[config.mk]
export PLATFORM = asap7
export DESIGN_NAME = edward_cmul_pipe
export DESIGN_NICKNAME = d
export VERILOG_FILES = /design/src/rtl/edward_cmul_pipe.sv
export SDC_FILE = /design/constraint.sdc
export NUM_CORES = 1
export LEC_CHECK = 0
export BUFFER_PORTS_ARGS = -buffer_cell BUFx2_ASAP7_75t_R
export CORE_AREA = 1.2 1.2 25.9 26.1
export CORNER = TC
export CTS_CLUSTER_DIAMETER = 5
export DETAILED_ROUTE_END_ITERATION = 16
export DIE_AREA = 0 0 27.1 27.3
export PLACE_DENSITY = 0.33
export SYNTH_ARGS = -nofsm -noshare
export SYNTH_HDL_FRONTEND = slang
export SYNTH_SLANG_ARGS = --single-unit
[constraint.sdc]
# times in ps, capacitances in fF
create_clock -name i_clk -period 340 [get_ports i_clk]
set_input_delay 34 -clock i_clk [delete_from_list [all_inputs] [get_ports i_clk]]
set_output_delay 34 -clock i_clk [all_outputs]
set_load 10 [all_outputs]
[src/rtl/edward_cmul_pipe.sv]
// Pipelined multiply of an unsigned operand by one of two signed-digit constants.
// Shift-add only: S1 group sums, S2 pos/neg reductions, S3 final subtraction.
module edward_cmul_pipe #(
    parameter int unsigned          R_WIDTH   = 256,
    parameter int unsigned          K_WIDTH   = 256,
    parameter logic [K_WIDTH-1:0]   POS_MASK0 = '0,
    parameter logic [K_WIDTH-1:0]   NEG_MASK0 = '0,
    parameter logic [K_WIDTH-1:0]   POS_MASK1 = '0,
    parameter logic [K_WIDTH-1:0]   NEG_MASK1 = '0,
    parameter int unsigned          TAG_WIDTH = 8
) (
    input  logic                         i_clk,
    input  logic                         i_rst,
    input  logic                         i_vld,
    output logic                         o_rdy,
    input  logic                         i_mode,
    input  logic [R_WIDTH-1:0]           i_s,
    input  logic [TAG_WIDTH-1:0]         i_tag,
    input  logic                         i_flush,
    output logic                         o_vld,
    input  logic                         i_rdy,
    output logic [R_WIDTH+K_WIDTH-1:0]   o_t,
    output logic [TAG_WIDTH-1:0]         o_tag,
    output logic                         o_busy
);

    localparam int unsigned OW = R_WIDTH + K_WIDTH;
    localparam int unsigned NG = (K_WIDTH + 3) / 4;
    localparam int unsigned KP = NG * 4;

    // A digit cannot be both +1 and -1.
    if ((POS_MASK0 & NEG_MASK0) != '0) begin : g_bad_mask0
        $error("edward_cmul_pipe: POS_MASK0 and NEG_MASK0 overlap");
    end
    if ((POS_MASK1 & NEG_MASK1) != '0) begin : g_bad_mask1
        $error("edward_cmul_pipe: POS_MASK1 and NEG_MASK1 overlap");
    end

    logic                 s1_vld;
    logic                 s2_vld;
    logic                 s1_adv;
    logic                 s2_adv;
    logic                 accept;

    logic [KP-1:0]        pmask;
    logic [KP-1:0]        nmask;
    logic [OW-1:0]        s_ext;
    logic [OW-1:0]        pos_grp_c [NG];
    logic [OW-1:0]        neg_grp_c [NG];
    logic [OW-1:0]        s1_pos    [NG];
    logic [OW-1:0]        s1_neg    [NG];
    logic [TAG_WIDTH-1:0] s1_tag;

    logic [OW-1:0]        pos_sum_c;
    logic [OW-1:0]        neg_sum_c;
    logic [OW-1:0]        s2_pos;
    logic [OW-1:0]        s2_neg;
    logic [TAG_WIDTH-1:0] s2_tag;

    // Handshake: a stage moves when the one after it is empty or moving; flush freezes all.
    always_comb begin
        s2_adv = s2_vld && (!o_vld || i_rdy) && !i_flush;
        s1_adv = s1_vld && (!s2_vld || s2_adv) && !i_flush;
        o_rdy  = !i_rst && !i_flush && (!s1_vld || s1_adv);
        accept = i_vld && o_rdy;
    end

    assign o_busy = s1_vld | s2_vld | o_vld;

    // S1: mode-selected digits, summed in groups of four shifted copies.
    always_comb begin
        pmask = i_mode ? KP'(POS_MASK1) : KP'(POS_MASK0);
        nmask = i_mode ? KP'(NEG_MASK1) : KP'(NEG_MASK0);
        s_ext = OW'(i_s);
        for (int unsigned g = 0; g < NG; g++) begin
            pos_grp_c[g] = '0;
            neg_grp_c[g] = '0;
            for (int unsigned j = 0; j < 4; j++) begin
                if (pmask[4*g+j]) pos_grp_c[g] = pos_grp_c[g] + (s_ext << (4*g+j));
                if (nmask[4*g+j]) neg_grp_c[g] = neg_grp_c[g] + (s_ext << (4*g+j));
            end
        end
    end

    // S2: independent reductions of the positive and negative group sums.
    always_comb begin
        pos_sum_c = '0;
        neg_sum_c = '0;
        for (int unsigned g = 0; g < NG; g++) begin
            pos_sum_c = pos_sum_c + s1_pos[g];
            neg_sum_c = neg_sum_c + s1_neg[g];
        end
    end

    // Valid bits and the output register; flush outranks accept and consume.
    always_ff @(posedge i_clk or posedge i_rst) begin
        if (i_rst) begin
            s1_vld <= 1'b0;
            s2_vld <= 1'b0;
            o_vld  <= 1'b0;
            o_t    <= '0;
            o_tag  <= '0;
        end else if (i_flush) begin
            s1_vld <= 1'b0;
            s2_vld <= 1'b0;
            o_vld  <= 1'b0;
        end else begin
            if (accept)      s1_vld <= 1'b1;
            else if (s1_adv) s1_vld <= 1'b0;

            if (s1_adv)      s2_vld <= 1'b1;
            else if (s2_adv) s2_vld <= 1'b0;

            if (s2_adv) begin
                o_vld <= 1'b1;
                o_t   <= s2_pos - s2_neg;
                o_tag <= s2_tag;
            end else if (i_rdy) begin
                o_vld <= 1'b0;
            end
        end
    end

    // Internal data registers only load on advance, so they need no reset.
    always_ff @(posedge i_clk) begin
        if (accept) begin
            s1_pos <= pos_grp_c;
            s1_neg <= neg_grp_c;
            s1_tag <= i_tag;
        end
        if (s1_adv) begin
            s2_pos <= pos_sum_c;
            s2_neg <= neg_sum_c;
            s2_tag <= s1_tag;
        end
    end

endmodule

==> key figures, run 1 <==
Final layout
  – Util after Layout: 7.72%
  – Sequential cell area: 8.84 µm²
  – Multi-input gate area: 6.56 µm²
  – Synth-to-Final Area Change: -13.8%
  – Nets: 930
  – Antenna diode count: 0
  – Fillers: 2218
  – Share of cells above drive strength 1: 6.07%

Pwr
  – Internal: 0.175 mW
  – Switch Pwr: 0.472 mW
  – Clock power share: 9.7%
  – Sequential share of power: 20.7%
  – Combinational share of power: 69.7%
  – Lkg Pwr: 15.8 nW
  – VDD IR max: 0.00173 V
  – Pwr Density: 13900 nW/µm²
  – Switching Fraction: 72.9%

Synthesis
  – Synth top cells by count: BUFx2 (514), AOI21x1 (19), INVx1 (19)
  – Yosys cell types: 22
  – Post-synthesis sequential area ratio: 16.3%
  – Top_reg_cell synth: DFFHQNx1
  – Synthesized flop and latch total: 27
  – Synth top area share: 69.2%
  – Gate Count Post-Synth: 628
  – Most common cell in the netlist: BUFx2
  – Async SR Flop Fraction: 40.7%
  – Synthesized area: 54.1 µm²
  – Synth area leaders: BUFx2 (69%), DFFHQNx1 (8.6%), DFFASRHQNx1 (7.7%)
  – YS warnings: 1
  – Synth Area per Inst: 0.0862 µm²
  – Yosys top cell by area: BUFx2

Route
  – Routed Antenna Nets: 0
  – DRT iter0 DRCs: 24
  – Vias: 2815
  – WL M2: 396 µm
  – Vias per inst: 3.35
  – M3 routed WL: 330 µm
  – Routed len/inst: 1.62 µm
  – Detail Route M4 WL: 491 µm
  – DRC violations left: 0
  – First-pass DRT Iterations: 4
  – Routed WL: 1.36 mm

GRT
  – First-pass GRT wire length: 1.71 mm
  – Largest net degree at the start of global routing: 15
  – Number of global-route vias before repair: 3278
  – Overflow after GRT: 0
  – GRT Overall Usage: 1.88%

STA
  – WHS: 8.15 ps
  – RSZ-0062 raised after global routing: false
  – Max_slew headroom: 65.4%
  – Worst Skew: 1.94 ps
  – # setup viols final: 0
  – Tcrit/Tclk final: 92.6%
  – Worst slew pin tran: 111 ps
  – Tmin final: 315 ps
  – Setup TNS: 0 ps
  – Max Fclk: 3180 MHz
  – Max Slew Vio Count: 0
  – Final hold vios: 0

Setup path
  – Cell Chain, Critical Path: OR4x1 > AND2x2 > BUFx2
  – Worst setup SP type: flip-flop
  – Worst path max stage delay: 78 ps
  – Critical Path RT: 306 ps
  – CP Max Fanout: 11
  – Arr. time, crit path: 281 ps
  – Worst path bufs/invs: 1
  – Crit Path Class: reg2out
  – Cell family with most CP delay: simple AND/OR/NAND/NOR gates
  – Slowest-stage cell, CP: DFFASRHQNx1
  – Critical Path End Type: output pin

Clock tree
  – Clock Path Buffers: 2
  – # resized after CTS: 0
  – CTS Sinks: 27
  – H-Tree Depth: 1
  – TritonCTS clock tree: built
  – Clock transition at path regs: 18 ps
  – Root cell of the clock tree: BUFx8
  – CTS hold repair buffers: 0
  – Worst-skew pair later-pin latency: 47 ps
  – CTS Buf Count: 3
  – Setup Fix Bufs, Post-CTS: 0

Job
  – Max-cap violations: 0

Placed design
  – Placer congestion estimate: 0.522
  – IO Port Bufs: 23
  – Dpl hpwl: 1.30 mm

Die
  – Row count: 91
  – Die width: 27.1 µm
  – Die area: 740 µm²
  – Top-level port count: 793
  – Core Area: 605 µm²
  – Starting Density: 8.95%
  – Die H: 27.3 µm

Run status
  – Status: finished clean

Min path
  – Worst Hold Class: in2reg
registers in the layout, indices dropped and copies added, names as in the netlist:
name	cells
o_tag	8
o_vld	1
s1_tag	8
s1_vld	1
s2_tag	8
s2_vld	1
per-layer routing:
| layer | part of all wire, % | track usage, % |
|---|---|---|
| M5 | 11 | 0.701 |
| M3 | 24 | 2.26 |
| M4 | 36 | 3.48 |
| M2 | 29 | 3.24 |
| M7 | 0 | 0 |
| M6 | 0 | 0 |
kinds of logic after synthesis:
kind of cell / share of synthesized area, %
other: 0.162
and+or+nand+nor: 6.52
buffers and inverters: 71.4
AOI/OAI and AO/OA: 5.60
DFF: 16.3
metrics by stage:
step	setup slack [ps]	cells	instance area, µm²	power, mW
after floorplan	122	1149	76.9	0.665
after global placement	75.8	837	46.1	0.583
after detailed placement	76.3	837	46.1	0.583
after CTS	22.3	841	46.7	0.645
after global routing	14.1	841	46.7	0.665
final	25.1	841	46.7	0.648
final timing paths:
path	start	slack (ps)	cells past startpoint	to
min in group asynchronous	i_rst	13	2	s1_vld
max in group asynchronous	i_rst	300	2	o_tag[1]
min	i_flush	8	2	s1_vld
max reg2reg	s2_vld	81	3	s1_tag[3]
max	s2_vld	25	3	o_rdy
min reg2reg	s2_tag[1]	53	1	s2_tag[1]
final cells by class:
cell class              count  share of cell area (%)
flip-flops and latches     27                    18.9
inverters                  19                    1.78
well taps                 182                    11.4
repair buffers             23                    3.59
clock buffers               4                    1.28
tie cells                 523                    49.0
multi-input cells          63                    14.1
layout by cell type, fill, tap and decap left out:
cell and instances:
AND2x2 1, AND3x1 17, AND4x1 8, AO21x2 8, AOI21x1 19, BUFx2 24, BUFx8 3, DFFASRHQNx1 11
DFFHQNx1 16, INVx1 19, NAND2x1 1, NAND2x2 2, NAND3x1 1, NOR2x1 2, NOR2x2 1, OR2x2 1
OR3x1 1, OR4x1 1, TIEHIx1 11, TIELOx1 512
power groups by stage:
stage / logic, mW / registers, mW / clock network [mW]
finish: 0.451 / 0.134 / 0.0628
global placement: 0.446 / 0.137 / 0
global route: 0.463 / 0.136 / 0.0666
detailed placement: 0.446 / 0.137 / 0
CTS: 0.446 / 0.134 / 0.0643
floorplan: 0.531 / 0.134 / 0
Power figures use the tool's default switching activity.
==> run 2, diff against run 1 <==
REMOVE_ABC_BUFFERS = 1   (was unset)
==> run 2 against run 1 <==
  * Final cell count did not move
  * Clock skew up 0.40 ps
  * Hold slack better by 0.84 ps
  * Largest power group unchanged
  * Register-to-register slack better by 3 ps
  * Flip-flop and latch count is the same
  * Critical path depth is the same
  * Sequential power about the same
==> key figures, run 2 (synthesis results as in run 1) <==
Final layout
  – Final cell count without fillers: 841 (unchanged)
  – Synth-to-Final Area Change: -13.8% (unchanged)
  – Nets: 930 (unchanged)
  – Commonest non-fill, non-tap cell in the layout: TIELOx1 (unchanged)
  – Antenna diode count: 0 (unchanged)
  – Biggest regs: o_tag (8), s1_tag (8), s2_tag (8) (unchanged)
  – Fillers: 2269 (was 2218)
  – Share of cells above drive strength 1: 6.07% (unchanged)
  – Most frequent cells in the layout: TIELOx1 (512), BUFx2 (24), AOI21x1 (19), INVx1 (19), AND3x1 (17) (unchanged)

Clock tree
  – H-Tree Depth: 1 (unchanged)
  – CTS Sinks: 27 (unchanged)
  – Root cell of the clock tree: BUFx8 (unchanged)
  – # resized after CTS: 0 (unchanged)
  – CTS hold repair buffers: 0 (unchanged)
  – Clock Path Buffers: 2 (unchanged)
  – Clock transition at path regs: 18 ps (about the same)
  – CTS Buf Count: 3 (unchanged)
  – Worst-skew pair later-pin latency: 47 ps (about the same)
  – Setup Fix Bufs, Post-CTS: 0 (unchanged)
  – TritonCTS clock tree: built (unchanged)

Die
  – Die width: 27.1 µm (unchanged)
  – Top-level port count: 793 (unchanged)
  – Die H: 27.3 µm (unchanged)
  – Core Area: 605 µm² (unchanged)
  – Starting Density: 8.95% (unchanged)
  – Row count: 91 (unchanged)
  – Die area: 740 µm² (unchanged)

Pwr
  – VDD IR max: 0.00159 V (was 0.00173 V)
  – Pwr Density: 13900 nW/µm² (about the same)
  – Lkg Pwr: 15.8 nW (unchanged)

Route
  – Detail Route M4 WL: 449 µm (was 491 µm)
  – Routed WL: 1.34 mm (was 1.36 mm)
  – DRT iter0 DRCs: 23 (was 24)
  – DRC violations left: 0 (unchanged)
  – Vias: 2821 (was 2815)
  – Routed Antenna Nets: 0 (unchanged)
  – WL M2: 384 µm (was 396 µm)
  – M3 routed WL: 352 µm (was 330 µm)
  – Routed len/inst: 1.60 µm (was 1.62 µm)
  – First-pass DRT Iterations: 3 (was 4)
  – Vias per inst: 3.35 (about the same)

Placed design
  – Placer congestion estimate: 0.513 (was 0.522)
  – IO Port Bufs: 23 (unchanged)
  – Dpl hpwl: 1.29 mm (was 1.30 mm)
  – Placed Cells: 837 (unchanged)

GRT
  – Number of global-route vias before repair: 3165 (was 3278)
  – Largest net degree at the start of global routing: 15 (unchanged)
  – First-pass GRT wire length: 1.64 mm (was 1.71 mm)
  – GRT Overall Usage: 1.79% (was 1.88%)
  – Overflow after GRT: 0 (unchanged)

Setup path
  – Worst setup SP type: flip-flop (unchanged)
  – Arr. time, crit path: 277 ps (was 281 ps)
  – Crit Path Class: reg2out (unchanged)
  – Critical path origin: s2_vld (unchanged)
  – Critical Path RT: 306 ps (about the same)
  – CP Max Fanout: 11 (unchanged)
  – Critical Path End Type: output pin (unchanged)
  – RR Startpoint: s2_vld (unchanged)

STA
  – WHS: 8.99 ps (was 8.15 ps)
  – Max_slew headroom: 66.0% (was 65.4%)
  – Max Slew Vio Count: 0 (unchanged)
  – # setup viols final: 0 (unchanged)
  – Setup TNS: 0 ps (unchanged)
  – Final hold vios: 0 (unchanged)
  – Tcrit/Tclk final: 91.5% (was 92.6%)
  – Tmin final: 311 ps (was 315 ps)
  – Worst Skew: 2.34 ps (was 1.94 ps)
  – Max Fclk: 3220 MHz (was 3180 MHz)
  – Worst slew pin tran: 109 ps (was 111 ps)
  – RSZ-0062 raised after global routing: false (unchanged)

Job
  – Max-cap violations: 0 (unchanged)

Run status
  – Status: finished clean (unchanged)

Min path
  – Worst Hold Class: in2reg (unchanged)
  – Hold Crit Start: i_flush (unchanged)
-- run 2: cell counts in the layout (fill, tap and decap cells not counted) --
No cell type changed its count.
-- run 2: worst paths after layout --
check | endpoint | slack, ps | cells past startpoint
max reg2reg | s1_tag[4] | 84 | 3
min in group asynchronous | s1_vld | 13 | 2
max | o_rdy | 29 | 3
max in group asynchronous | o_tag[1] | 300 | 2
min | o_vld | 9 | 2
min reg2reg | s2_tag[6] | 52 | 1
-- run 2: cell type report --
cell class	instances	area (µm²)	area share, %
Sequential cell	27	8.84	18.9
Timing Repair Buffer	23	1.68	3.59
Tie cell	523	22.9	49.0
Tap cell	182	5.31	11.4
Inverter	19	0.831	1.78
Clock buffer	4	0.598	1.28
Multi-Input combinational cell	63	6.56	14.1
-- run 2: metrics by stage --
stage               instance area [µm²]  setup slack, ps  power [mW]  util [%]
floorplan                          39.1              105       0.560         -
global placement                   46.1             78.7       0.584      7.62
detailed placement                 46.1             78.5       0.584      7.62
CTS                                46.7             26.4       0.645      7.72
global route                       46.7             18.7       0.665      7.72
finish                             46.7             29.0       0.647      7.72
-- run 2: worst max-delay path, stage by stage (launching register included) --
cell and delay (ps):
DFFASRHQNx1 78, OR4x1 74, AND2x2 39, BUFx2 35
-- run 2: power by group --
group          leakage (nW)  internal [mW]  switching, mW
Clock                 0.784         0.0331         0.0285
Sequential             5.67          0.119         0.0150
Combinational          9.30         0.0234          0.428
-- run 2: layer usage --
| layer | share of wire, % | GRT usage, % |
|---|---|---|
| M4 | 33 | 2.77 |
| M5 | 12 | 0.907 |
| M7 | 0 | 0 |
| M2 | 29 | 3.10 |
| M3 | 26 | 2.39 |
| M6 | 0 | 0 |
==> run 3, diff against run 2 <==
PLACE_DENSITY = unset   (was 0.33)
==> run 3 against run 2 <==
  * Die area unchanged
  * Combinational power about the same
  * Maximum frequency down 0.27%
  * Worst setup slack worse by 0.86 ps
  * Cell area up 0.28%
  * Total power up 1.5%
  * Largest power group unchanged
  * Clock power up 15%
  * Count of clock-buffer cells in the layout unchanged
==> key figures, run 3 (synthesis results as in run 1) <==
Run status
  – Status: finished clean (unchanged)

Placed design
  – Dpl hpwl: 1.33 mm (was 1.29 mm)
  – Placer congestion estimate: 0.498 (was 0.513)
  – Placed Cells: 837 (unchanged)
  – Pre-CTS setup slack: 76.9 ps (was 78.5 ps)
  – Cell Area, Placed: 46.1 µm² (unchanged)
  – IO Port Bufs: 23 (unchanged)

Route
  – Routed WL: 1.38 mm (was 1.34 mm)
  – DRC violations left: 0 (unchanged)
  – Routed Antenna Nets: 0 (unchanged)
  – DRT iter0 DRCs: 20 (was 23)
  – Routed len/inst: 1.64 µm (was 1.60 µm)
  – First-pass DRT Iterations: 2 (was 3)
  – Vias per inst: 3.35 (about the same)
  – Vias: 2815 (was 2821)

Final layout
  – Final cell count without fillers: 841 (unchanged)
  – Synth-to-Final Area Change: -13.5% (was -13.8%)
  – Multi-input gate area: 6.56 µm² (unchanged)
  – Fillers: 2218 (was 2269)
  – Cell area after layout: 46.8 µm² (was 46.7 µm²)
  – Nets: 930 (unchanged)
  – Commonest non-fill, non-tap cell in the layout: TIELOx1 (unchanged)
  – Util after Layout: 7.74% (was 7.72%)
  – Share of cells above drive strength 1: 6.07% (unchanged)
  – Biggest regs: o_tag (8), s1_tag (8), s2_tag (8) (unchanged)
  – Most frequent cells in the layout: TIELOx1 (512), BUFx2 (23), AOI21x1 (19), INVx1 (19), AND3x1 (17) (was TIELOx1 (512), BUFx2 (24), AOI21x1 (19), INVx1 (19), AND3x1 (17))
  – Antenna diode count: 0 (unchanged)
  – Sequential cell area: 8.84 µm² (unchanged)

STA
  – # setup viols final: 0 (unchanged)
  – Setup TNS: 0 ps (unchanged)
  – RSZ-0062 raised after global routing: false (unchanged)
  – WHS: 9.14 ps (was 8.99 ps)
  – Final setup slack of the worst path: 28.2 ps (was 29.0 ps)
  – Worst slew pin tran: 106 ps (was 109 ps)
  – Final hold vios: 0 (unchanged)
  – Max_slew headroom: 67.0% (was 66.0%)
  – Max Fclk: 3210 MHz (was 3220 MHz)
  – Tcrit/Tclk final: 91.7% (was 91.5%)
  – Tmin final: 312 ps (was 311 ps)
  – Max Slew Vio Count: 0 (unchanged)
  – Worst Skew: 2.00 ps (was 2.34 ps)

Clock tree
  – CTS Buf Count: 3 (unchanged)
  – Worst-skew pair later-pin latency: 47 ps (about the same)
  – TritonCTS clock tree: built (unchanged)
  – Clock Path Buffers: 2 (unchanged)
  – Setup Fix Bufs, Post-CTS: 0 (unchanged)
  – CTS hold repair buffers: 0 (unchanged)
  – Clock transition at path regs: 18 ps (about the same)
  – H-Tree Depth: 1 (unchanged)
  – Root cell of the clock tree: BUFx8 (unchanged)
  – # resized after CTS: 0 (unchanged)
  – CTS Sinks: 27 (unchanged)

Pwr
  – Pwr Density: 14000 nW/µm² (was 13900 nW/µm²)
  – VDD IR max: 0.00217 V (was 0.00159 V)
  – Total power: 0.657 mW (was 0.647 mW)
  – Lkg Pwr: 16.0 nW (was 15.8 nW)

Min path
  – Worst hold path depth: 2 (unchanged)
  – Worst Hold Class: in2reg (unchanged)
  – Min-Delay Endpoint: s1_vld (was o_vld)
  – Hold Crit Start: i_flush (unchanged)

Setup path
  – Cell family with most CP delay: simple AND/OR/NAND/NOR gates (unchanged)
  – Critical path origin: s2_vld (unchanged)
  – Arr. time, crit path: 278 ps (was 277 ps)
  – RR Startpoint: s2_vld (unchanged)
  – Cell Chain, Critical Path: OR4x1 > AND2x2 > BUFx2 (unchanged)
  – CP Max Fanout: 11 (unchanged)
  – Slowest-stage cell, CP: DFFASRHQNx1 (unchanged)
  – Critical Path RT: 306 ps (about the same)
  – Critical Path End Type: output pin (unchanged)
  – Worst R2R Path Depth: 3 (unchanged)
  – RR Endpoint: s1_tag[3] (was s1_tag[4])
  – Crit Path Class: reg2out (unchanged)
  – Worst path bufs/invs: 1 (unchanged)
  – Worst setup SP type: flip-flop (unchanged)
  – R2R Setup Slk: 84 ps (about the same)
  – Worst path max stage delay: 77 ps (was 78 ps)

Die
  – Die area: 740 µm² (unchanged)
  – Die width: 27.1 µm (unchanged)
  – Die H: 27.3 µm (unchanged)
  – Top-level port count: 793 (unchanged)
  – Row count: 91 (unchanged)
  – Starting Density: 8.95% (unchanged)
  – Core Area: 605 µm² (unchanged)

Job
  – Max-cap violations: 0 (unchanged)

GRT
  – GRT Overall Usage: 1.87% (was 1.79%)
  – First-pass GRT wire length: 1.70 mm (was 1.64 mm)
  – Overflow after GRT: 0 (unchanged)
  – Number of global-route vias before repair: 3116 (was 3165)
  – Largest net degree at the start of global routing: 16 (was 15)
-- run 3: cell count changes in the layout (fill, tap and decap cells not counted) --
cell,previous run,this run
BUFx10,0,1
BUFx2,24,23
-- run 3: routing by layer --
| metal | wire, µm | track usage, % | part of all wire, % | up-vias |
|---|---|---|---|---|
| M7 | 0 | 0 | 0 | - |
| M6 | 0 | 0 | 0 | 0 |
| M5 | 148 | 0.945 | 11 | 0 |
| M4 | 441 | 2.69 | 32 | 161 |
| M3 | 359 | 2.34 | 26 | 568 |
| M2 | 427 | 3.60 | 31 | 1138 |
| M1 | - | - | - | 948 |
-- run 3: where the power goes --
part | leakage [nW] | switching [mW] | internal [mW]
sequential | 5.67 | 0.0147 | 0.119
clock | 1.02 | 0.0281 | 0.0425
combinational | 9.30 | 0.429 | 0.0234
-- run 3: area by class of cell --
type / instances / area share [%]
Multi-Input combinational cell: 63 / 14.0
Tie cell: 523 / 48.9
Inverter: 19 / 1.78
Timing Repair Buffer: 23 / 3.58
Tap cell: 182 / 11.3
Sequential cell: 27 / 18.9
Clock buffer: 4 / 1.56
-- run 3: worst max path at each step --
stage / end / slack (ps) / cells after the start
2_1_floorplan: s1_tag[0] / 105 / 3
3_3_place_gp: o_rdy / 78 / 3
3_5_place_dp: o_rdy / 77 / 3
4_1_cts: o_rdy / 22 / 3
5_1_grt: o_rdy / 16 / 3
6_report: o_rdy / 28 / 3
